--- src/rtl/inactivity_timer.sv ---
// Down counter that flags expiry after TIMEOUT_CYC running cycles without a reload.
module inactivity_timer #(
    parameter  int TIMEOUT_CYC = 50000000,
    localparam int CNT_W       = (TIMEOUT_CYC > 1) ? $clog2(TIMEOUT_CYC) : 1
) (
    input  logic clk,
    input  logic rst,
    input  logic load,
    input  logic run,
    output logic expired
);

    logic [CNT_W-1:0] count_reg;

    always_ff @(posedge clk or negedge rst) begin
        if (!rst) begin
            count_reg <= '0;
        end else if (load) begin
            count_reg <= CNT_W'(TIMEOUT_CYC - 1);
        end else if (run && count_reg != '0) begin
            count_reg <= count_reg - CNT_W'(1);
        end
    end

    assign expired = run && (count_reg == '0);

endmodule

--- config.mk ---
export PLATFORM = ihp-sg13g2
export DESIGN_NAME = inactivity_timer
export DESIGN_NICKNAME = d
export VERILOG_FILES = /design/src/rtl/inactivity_timer.sv
export SDC_FILE = /design/constraint.sdc
export NUM_CORES = 1
export LEC_CHECK = 0
export BUFFER_PORTS_ARGS = -buffer_cell sg13g2_buf_1
export CAP_MARGIN = 20
export CORE_MARGIN = 25
export CORE_UTILIZATION = 50
export DETAILED_ROUTE_END_ITERATION = 8
export GPL_ROUTABILITY_DRIVEN = 0
export PLACE_DENSITY = 0.83
export REMOVE_ABC_BUFFERS = 1
export SLEW_MARGIN = 30
export SYNTH_ARGS = -nofsm -noshare
export SYNTH_HDL_FRONTEND = slang
export SYNTH_SLANG_ARGS = --single-unit
--- constraint.sdc ---
create_clock -name clk -period 1.3 [get_ports clk]
set_input_delay 0.065 -clock clk [delete_from_list [all_inputs] [get_ports clk]]
set_output_delay 0.065 -clock clk [all_outputs]
set_load 0.01 [all_outputs]
After elaboration in Yosys (flattened, before gate mapping)

Index checks and enable logic that the tools add are counted.

Bits in registers: 26
Bits of input ports: 4
Logic and storage cells: 9

$add $sub $neg: 1
Mux-type cells: 2
Reductions and logical operators: 5

Operators with widths:

| cell                                                                  | number |
|---|---|
| 26-bit two-way mux                                                    | 2 |
| 26-bit logical NOT                                                    | 1 |
| 26-bit nonzero test                                                   | 1 |
| 26-bit by 1-bit subtractor with 26-bit output (second input constant) | 1 |
| 1-bit logical AND                                                     | 2 |
| 2-bit nonzero test                                                    | 1 |

Depth between registers and ports, before layout

Gate-level depths: netlist of the first run.

Depth after elaboration: 4
Mapped depth: 6

Worst setup path after synthesis of the first run

OpenSTA, ideal clock, no wires.

Path type: flip-flop to flip-flop
From: register count_reg[15]
To: register count_reg[5]
Data arrival time: 1.119 ns
Setup slack: 0.050 ns
Stages on the path, launching flop included: 6
Buffers on the path: 0
Cell sequence: dfrbpq_1 > nor4_2 > nand4_1 > nor3_2 > or3_1 > nand3_1

Longest elaborated chain between the ends: 3

Ends and longest elaborated chain:

| element                             | RTL line | source |
|---|---|---|
| start: declaration                  | 13       | `logic [CNT_W-1:0] count_reg;` |
| start signal: assignment            | 19       | `count_reg <= CNT_W'(TIMEOUT_CYC - 1);` |
| start signal: assignment            | 21       | `count_reg <= count_reg - CNT_W'(1);` |
| 26-bit nonzero test                 | 20       | `end else if (run && count_reg != '0) begin` |
| 1-bit logical AND                   | 20       |  |
| 2-bit nonzero test (no source line) | n/a      |  |

No other way between the ends.
A chain may end at the register's enable or synchronous reset.

Worst setup path after layout of the first run

From: register count_reg[16]
To: register count_reg[3]

The elaborated chain is that of the path after synthesis.

==> impl_metrics.env, run 1 <==
export IMPL_run_status="complete, no violations"
export IMPL_rows=18
export IMPL_detail_route_antenna_nets=0
export IMPL_slew_limit_headroom=0.9142
export IMPL_rrSetupSlack_ns=0.06
export IMPL_core_area_um2=4866
export IMPL_cp_end_kind="register"
export IMPL_final_cell_mix="buf_1, dfrbpq_1, nand3_1"
export IMPL_hp_start="load"
export IMPL_synth_cells=162
export IMPL_pin_count=5
export IMPL_powerDensity_nw_per_um2=459.8
export IMPL_timing_rr_end="count_reg[3]"
export IMPL_synth_main_ff_cell="dfrbpq_1"
export IMPL_num_antenna_cells=0
export IMPL_wire_per_inst_um=22.45
export IMPL_hold_path_class="primary input to register"
export IMPL_finalSetupTns_ns=0
export IMPL_clock_sinks=26
export IMPL_worstSkewPairLatency_ns=0.19
export IMPL_initial_core_util=0.5362
export IMPL_reg2regPathDepth=8
export IMPL_cap_violations=0
export IMPL_ys_warn_count=1
export IMPL_critPathLaunchType="register"
export IMPL_final_hold_viol_count=0
export IMPL_hpwl_um=3355
export IMPL_nNetsFinal=203
export IMPL_placed_area_um2=2776
export IMPL_grt_pass1_vias=1327
export IMPL_path_max_fanout=5
export IMPL_io_buffers=4
export IMPL_drc=0
export IMPL_metal2_usage=0.1210
export IMPL_grt_pass1_wl_um=7588
export IMPL_mostFrequentLayoutCell="buf_1"
export IMPL_vdd_drop_max_mv=3.867
export IMPL_grt_busiest_layer="Metal2"
export IMPL_ys_ff_latch=26
export IMPL_chipHeight_um=122.2
export IMPL_fmax_mhz=805.1
export IMPL_clock_path_buffers=2
export IMPL_cts_root_buffer="buf_4"
export IMPL_period_needed_ns=1.242
export IMPL_vias=1334
export IMPL_design_die_area_um2=14940
export IMPL_syn_cell_area_um2=2609
export IMPL_area_delta_synth_final_pct=13.07
export IMPL_via_per_inst=6.704
export IMPL_syn_area_per_cell_um2=16.11
export IMPL_cts_buffers=5
export IMPL_largest_reg_flops=26
export IMPL_clk_transition_reported_paths_ns=0.05
export IMPL_cts_htree_levels=2
export IMPL_crit_required_ns=1.37
export IMPL_grt_metal4_usage=0.0009653
export IMPL_grt_ovfl_total=0
export IMPL_hold_depth=2
export IMPL_drive_gt1_frac=0.1106
export IMPL_crit_arrival_ns=1.31
export IMPL_stdcell_area_um2=2950
export IMPL_setup_viol_count_final=0
export IMPL_drv_fanout=0
export IMPL_grt_max_degree=9
export IMPL_ys_types=27
export IMPL_dr_pass1_iters=4
export IMPL_skew_ns=0.001537
export IMPL_die_w_um=122.2
export IMPL_drv_slew=0
export IMPL_cts_tree="done"
export IMPL_r2r_start="count_reg[16]"
export IMPL_crit_type="register to register"
export IMPL_seq_area_frac_synth=0.4882
export IMPL_worst_pin_slew_ns=0.2151
export IMPL_grt_usage=0.04552
export IMPL_whs_endpoint="count_reg[25]"
export IMPL_grt_antenna_before_repair=0
export IMPL_well_tap_count=0
export IMPL_period_share=0.9554
export IMPL_drt_initial_drc_count=85
export IMPL_routed_wirelength_um=4467
export IMPL_postCtsHoldBufs=0
export IMPL_leakagePower_nw=134.6
export IMPL_grt_util_metal3=0.06672
## critical path, stage by stage (launching register included)
cell,delay [ns]
dfrbpq_1,0.20
nor4_2,0.16
buf_1,0.10
nand4_1,0.14
buf_4,0.13
nor3_2,0.13
buf_2,0.13
o21ai_1,0.07
nand3_1,0.05
## Yosys cell counts, drive strengths merged (2+ instances only)
library cell | number | area (um^2)
dfrbpq | 26 | 1274
nand3 | 19 | 172.4
o21ai | 17 | 154.2
nand2 | 12 | 87.09
nor2 | 10 | 72.58
nor3 | 10 | 119.8
a21oi | 9 | 81.65
nand2b | 9 | 81.65
inv | 8 | 43.55
nand4 | 6 | 65.32
or3 | 6 | 76.20
and4 | 5 | 74.39
buf | 4 | 29.03
or2 | 4 | 38.10
mux2 | 3 | 54.43
nand3b | 3 | 38.10
nor4 | 3 | 54.43
and2 | 2 | 18.14
nor2b | 2 | 18.14
## logic make-up after synthesis
group | after synthesis | share of synthesized area
simple gates | 92 | 0.3567
compound gates | 27 | 0.09527
flops | 26 | 0.4882
buf+inv | 12 | 0.02782
mux | 3 | 0.02086
xor+xnor | 2 | 0.01113
## worst max path at each step
| stage | depth (start not counted) | slack (ns) | end | startpoint |
|---|---|---|---|---|
| 6_report | 8 | 0.06 | count_reg[3] | count_reg[16] |
| 5_1_grt | 8 | -0.04 | count_reg[2] | count_reg[16] |
| 4_1_cts | 5 | -0.001 | count_reg[5] | count_reg[15] |
| 3_5_place_dp | 5 | -0.01 | count_reg[16] | count_reg[9] |
| 3_3_place_gp | 5 | 0.04 | count_reg[17] | count_reg[9] |
| 2_1_floorplan | 5 | 0.05 | count_reg[5] | count_reg[15] |
## metrics by stage
step                      hold WS, ns  cells  total power [W]  utilization  worst slack (ns)
after floorplan                0.1177    158         0.001032            -           0.04564
after global placement         0.2936    185         0.001056       0.5705           0.03852
after detailed placement       0.2997    185         0.001057       0.5705         -0.009759
after CTS                      0.1117    194         0.001365       0.5940        -0.0009999
after global routing           0.1127    199         0.001396       0.6063          -0.03919
final                          0.1214    199         0.001357       0.6063           0.05798
## metal layers
layer	up-vias	wire (um)	part of all wire
Metal5	-	0	0
Metal4	0	310	0.069
Metal3	51	1837	0.41
Metal2	609	2318	0.52
Metal1	674	-	-
## power breakdown
group	switching, W	internal, W
clock network	0.000164	0.000147
logic	0.0000254	0.0000102
registers	0.00000323	0.00101
total	0.000193	0.00116
## repair_timing
action | 4_1_cts | 5_1_grt
gates resized for setup | 2 | 4
pin swaps | 1 | 3
setup buffers | 2 | 5
gates cloned | 0 | 0
setup endpoints to repair | 4 | 18
## final cells by class
class	count	area, um^2
Inverter	8	43.55
Fill cell	248	1916
Timing Repair Buffer	34	266.7
Multi-Input combinational cell	124	1281
Clock inverter	2	10.89
Clock buffer	5	72.58
Sequential cell	26	1276
No activity file was read; power rests on OpenSTA's default activity.
==> inputs of run 2 (changes only) <==
Settings changed: HOLD_SLACK_MARGIN from default to 0.05, PLACE_DENSITY 0.83 to 0.81.
Clock period 1.3 ns to 1.4 ns, I/O delays scaled along.
==> impl_metrics.env, run 2 (synthesis gave the netlist of run 1 again) <==
export IMPL_mostFrequentLayoutCell="buf_1"
export IMPL_hpwl_um=3308
export IMPL_initial_core_util=0.5362
export IMPL_finalSetupTns_ns=0
export IMPL_worstSkewPairLatency_ns=0.20
export IMPL_postCtsHoldBufs=0
export IMPL_routed_wirelength_um=4213
export IMPL_path_max_fanout=5
export IMPL_detail_route_antenna_nets=0
export IMPL_rsz0062_at_grt="false"
export IMPL_pin_count=5
export IMPL_crit_required_ns=1.48
export IMPL_drive_gt1_frac=0.09184
export IMPL_crit_arrival_ns=1.35
export IMPL_hold_depth=2
export IMPL_drv_fanout=0
export IMPL_nNetsFinal=200
export IMPL_reg2regPathDepth=6
export IMPL_p_sw_frac=0.1446
export IMPL_clockPowerShare=0.232
export IMPL_vdd_drop_max_mv=3.475
export IMPL_fmax_mhz=785.8
export IMPL_powerDensity_nw_per_um2=434.3
export IMPL_cts_htree_levels=2
export IMPL_grt_pass1_wl_um=7365
export IMPL_largest_reg_flops=26
export IMPL_internal_power_w=0.001081
export IMPL_wire_per_inst_um=21.49
export IMPL_final_hold_viol_count=0
export IMPL_placed_area_um2=2769
export IMPL_grt_pass1_vias=1303
export IMPL_well_tap_count=0
export IMPL_cts_tree="done"
export IMPL_setup_viol_count_final=0
export IMPL_die_w_um=122.2
export IMPL_skew_ns=0.004500
export IMPL_period_needed_ns=1.273
export IMPL_grt_antenna_before_repair=0
export IMPL_rows=18
export IMPL_grt_max_degree=9
export IMPL_run_status="complete, no violations"
export IMPL_pwr_share_seq=0.741
export IMPL_cp_end_kind="register"
export IMPL_stdcell_area_um2=2910
export IMPL_design_die_area_um2=14940
export IMPL_grt_ovfl_total=0
export IMPL_leakagePower_nw=132.2
export IMPL_fillers=268
export IMPL_vias=1281
export IMPL_hold_path_class="primary input to register"
export IMPL_clk_transition_reported_paths_ns=0.05
export IMPL_period_share=0.9089
export IMPL_cts_buffers=5
export IMPL_slew_limit_headroom=0.9097
export IMPL_via_per_inst=6.536
export IMPL_critPathLaunchType="register"
export IMPL_clock_sinks=26
export IMPL_multi_input_area_um2=1274
export IMPL_drv_slew=0
export IMPL_crit_type="register to register"
export IMPL_drt_initial_drc_count=97
export IMPL_worst_pin_slew_ns=0.2265
export IMPL_core_area_um2=4866
export IMPL_drc=0
export IMPL_num_antenna_cells=0
export IMPL_final_cell_mix="buf_1, dfrbpq_1, nand3_1"
export IMPL_io_buffers=4
export IMPL_clock_path_buffers=2
export IMPL_dr_pass1_iters=4
export IMPL_regArea_um2=1274
export IMPL_cts_root_buffer="buf_4"
export IMPL_grt_usage=0.04369
export IMPL_p_switching_w=0.0001828
export IMPL_area_delta_synth_final_pct=11.54
export IMPL_combPwrFrac=0.026
export IMPL_cap_violations=0
export IMPL_chipHeight_um=122.2
run 2: layout make-up:
class | instances | area share
repair buffers | 31 | 0.08105
flip-flops and latches | 26 | 0.4377
inverters | 8 | 0.01496
clock buffers | 5 | 0.02494
multi-input cells | 124 | 0.4377
clock inverters | 2 | 0.003741
run 2: final timing paths:
path | from | endpoint | slack [ns]
worst max-delay path | count_reg[15] | count_reg[23] | 0.13
worst min-delay path | load | count_reg[25] | 0.11
worst max register to register | count_reg[15] | count_reg[23] | 0.13
worst min register to register | count_reg[7] | count_reg[7] | 0.30
max in group asynchronous | rst | count_reg[18] | 0.89
min in group asynchronous | rst | count_reg[13] | 0.14
run 2: stage by stage:
step / power, W / worst slack (ns) / utilization / cells / hold WS, ns
floorplan: 0.0009584 / 0.1456 / - / 158 / 0.1227
global placement: 0.0009811 / 0.1058 / 0.5690 / 183 / 0.2938
finish: 0.001264 / 0.1275 / 0.5981 / 196 / 0.1118
global route: 0.001300 / 0.008694 / 0.5981 / 196 / 0.1141
CTS: 0.001269 / 0.03613 / 0.5861 / 190 / 0.1082
detailed placement: 0.0009819 / 0.05691 / 0.5690 / 183 / 0.2946
run 2: layer usage:
metal / GRT usage / vias up / wire (um)
Metal4: 0.0009653 / 0 / 98
Metal2: 0.1007 / 591 / 2151
Metal1: - / 671 / -
Metal5: 0 / - / 0
Metal3: 0.07586 / 19 / 1963
run 2: worst max-delay path: stages (launching register included):
cell      delay [ns]
dfrbpq_1        0.22
nor4_2          0.17
buf_1           0.17
nand4_1         0.17
nor4_2          0.19
mux2_1          0.21
nand2_1         0.04
run 2: power groups by stage:
stage / Clock [W] / Combinational (W) / Sequential (W)
after global placement: 0 / 0.0000323 / 0.000949
after CTS: 0.000298 / 0.0000333 / 0.000937
after detailed placement: 0 / 0.0000327 / 0.000949
after floorplan: 0 / 0.00000935 / 0.000949
after global routing: 0.000326 / 0.0000378 / 0.000936
final: 0.000294 / 0.0000331 / 0.000937
run 2: timing repair:
item,4_1_cts,5_1_grt
setup buffers,0,6
endpoints found under the setup margin,0,13
resized for setup,0,2
==> inputs of run 3 (changes only) <==
Settings changed: ABC_AREA from default to 1, PLACE_DENSITY 0.81 to 0.8, REMOVE_ABC_BUFFERS 1 to default, TNS_END_PERCENT from default to 10.
==> impl_metrics.env, run 3 <==
export IMPL_run_status="complete, but fails checks"
export IMPL_violations="negative setup slack"
export IMPL_ys_ff_latch=26
export IMPL_wire_per_inst_um=17.39
export IMPL_nNetsFinal=260
export IMPL_cts_root_buffer="buf_4"
export IMPL_rows=19
export IMPL_die_w_um=125.2
export IMPL_drive_gt1_frac=0.1445
export IMPL_drv_fanout=0
export IMPL_core_area_um2=5343
export IMPL_syn_cell_area_um2=2830
export IMPL_skew_ns=0.003301
export IMPL_drt_initial_drc_count=113
export IMPL_powerDensity_nw_per_um2=426.5
export IMPL_fin_ws_ns=-0.2606
export IMPL_pin_count=5
export IMPL_path_max_fanout=7
export IMPL_period_share=1.186
export IMPL_mostFrequentLayoutCell="nand2_1"
export IMPL_hpwl_um=3364
export IMPL_reg2regPathDepth=13
export IMPL_dpl_cell_count=240
export IMPL_clock_path_buffers=2
export IMPL_final_hold_viol_count=0
export IMPL_rrSetupSlack_ns=-0.26
export IMPL_final_cells=256
export IMPL_crit_required_ns=1.47
export IMPL_fillers=285
export IMPL_largest_reg_flops=26
export IMPL_io_buffers=4
export IMPL_ys_types=20
export IMPL_clock_sinks=26
export IMPL_worst_pin_slew_ns=0.2148
export IMPL_syn_area_per_cell_um2=13.61
export IMPL_timing_rr_end="count_reg[3]"
export IMPL_synth_most_common_cell="nand2_1"
export IMPL_grt_pass1_vias=1386
export IMPL_period_needed_ns=1.661
export IMPL_vdd_drop_max_mv=3.391
export IMPL_drc=0
export IMPL_synth_main_ff_cell="dfrbpq_1"
export IMPL_num_antenna_cells=0
export IMPL_critPathLaunchType="register"
export IMPL_chipHeight_um=125.2
export IMPL_netlist_top_cells_area="dfrbpq_1, nand2_1, nand3_1"
export IMPL_cp_end_kind="register"
export IMPL_ys_warn_count=1
export IMPL_grt_max_degree=9
export IMPL_final_cell_mix="nand2_1, buf_1, nand3_1"
export IMPL_regArea_um2=1276
export IMPL_multi_input_area_um2=1379
export IMPL_rsz0062_at_grt="true"
export IMPL_vias=1431
export IMPL_cts_buffers=5
export IMPL_worstSkewPairLatency_ns=0.19
export IMPL_cap_violations=0
export IMPL_leakagePower_nw=145.5
export IMPL_clk_transition_reported_paths_ns=0.04
export IMPL_synth_top_area_share=0.4500
export IMPL_fmax_mhz=602.2
export IMPL_crit_arrival_ns=1.73
export IMPL_drv_slew=0
export IMPL_seq_area_frac_synth=0.4500
export IMPL_grt_usage=0.04178
export IMPL_yosysTopAreaCell="dfrbpq_1"
export IMPL_well_tap_count=0
export IMPL_crit_type="register to register"
export IMPL_slew_limit_headroom=0.9144
export IMPL_routed_wirelength_um=4451
export IMPL_synth_cells_most_frequent="nand2_1, nand3_1, dfrbpq_1, inv_1, nor2_1"
export IMPL_hold_path_class="primary input to asynchronous set/reset pin"
export IMPL_cts_tree="done"
export IMPL_synth_cells=208
export IMPL_syn_nets=212
export IMPL_grt_pass1_wl_um=7610
export IMPL_dr_pass1_iters=4
export IMPL_area_delta_synth_final_pct=16.41
export IMPL_setup_viol_count_final=27
export IMPL_grt_ovfl_total=0
export IMPL_initial_core_util=0.5297
export IMPL_cts_htree_levels=2
export IMPL_design_die_area_um2=15690
export IMPL_p_total_w=0.001405
export IMPL_via_per_inst=5.590
export IMPL_r2r_start="count_reg[1]"
export IMPL_detail_route_antenna_nets=0
export IMPL_grt_antenna_before_repair=0
==> run 3: layout make-up <==
| cell class | count | area share |
|---|---|---|
| repair buffers | 50 | 0.1344 |
| flip-flops and latches | 26 | 0.3871 |
| clock inverters | 2 | 0.003304 |
| inverters | 21 | 0.03469 |
| clock buffers | 5 | 0.02203 |
| multi-input cells | 152 | 0.4185 |
==> run 3: cells by family (layout without fill, tap and decap cells) <==
family	Yosys count	after routing	share of synthesized area
AO/OA/AOI/OAI	6	6	0.01923
AND/OR/NAND/NOR	141	141	0.4295
buffers and inverters	30	78	0.07564
XOR/XNOR	5	5	0.02564
flip-flops	26	26	0.4500
==> run 3: through the flow <==
step                      setup WS, ns  TNS (ns)  hold WS [ns]    util  instance area [um^2]
after floorplan                -0.1120    -1.833        0.1670       -                  2830
after global placement        -0.04935   -0.4706        0.2838  0.5766                  3081
after detailed placement       -0.1762    -3.173        0.2898  0.5766                  3081
after CTS                      -0.1924    -3.404        0.1532  0.5980                  3195
after global routing           -0.4124    -10.21        0.1600  0.6166                  3295
final                          -0.2606    -6.006        0.1476  0.6166                  3295
==> run 3: how the worst max path moves through the flow <==
stage                             from  cells past startpoint       endpoint
final                     count_reg[1]                     13   count_reg[3]
after global routing      count_reg[1]                     13   count_reg[1]
after CTS                 count_reg[1]                     10        expired
after detailed placement  count_reg[1]                     13   count_reg[3]
after global placement    count_reg[1]                     13   count_reg[6]
after floorplan           count_reg[1]                     14  count_reg[10]
==> run 3: critical path, cell delays in order, from the launching register on <==
cell and delay, ns:
dfrbpq_2 0.19, nor2_2 0.08, nand3_1 0.14, nor3_2 0.13, nand3_1 0.13, nor3_2 0.10
nand3_1 0.13, nor3_2 0.14, nand3_1 0.14, buf_2 0.13, buf_8 0.09, nand2_2 0.04
nand2_2 0.05, nand3_1 0.05
==> run 3: power breakdown <==
| group | switching, W | internal [W] |
|---|---|---|
| Clock | 0.000149 | 0.000136 |
| Sequential | 0.0000182 | 0.000994 |
| Combinational | 0.0000633 | 0.0000444 |
==> run 3: what timing repair did <==
action	CTS	global route
setup buffers	3	6
pin swaps	2	16
resized for setup	3	14
hold buffers	0	0
endpoints found under the setup margin	27	27
==> run 3: routing by layer <==
metal / up-vias / routed length, um / global-route usage
Metal1: 792 / - / -
Metal2: 610 / 2404 / 0.1047
Metal3: 29 / 1911 / 0.06676
Metal4: 0 / 134 / 0
Metal5: - / 0 / 0
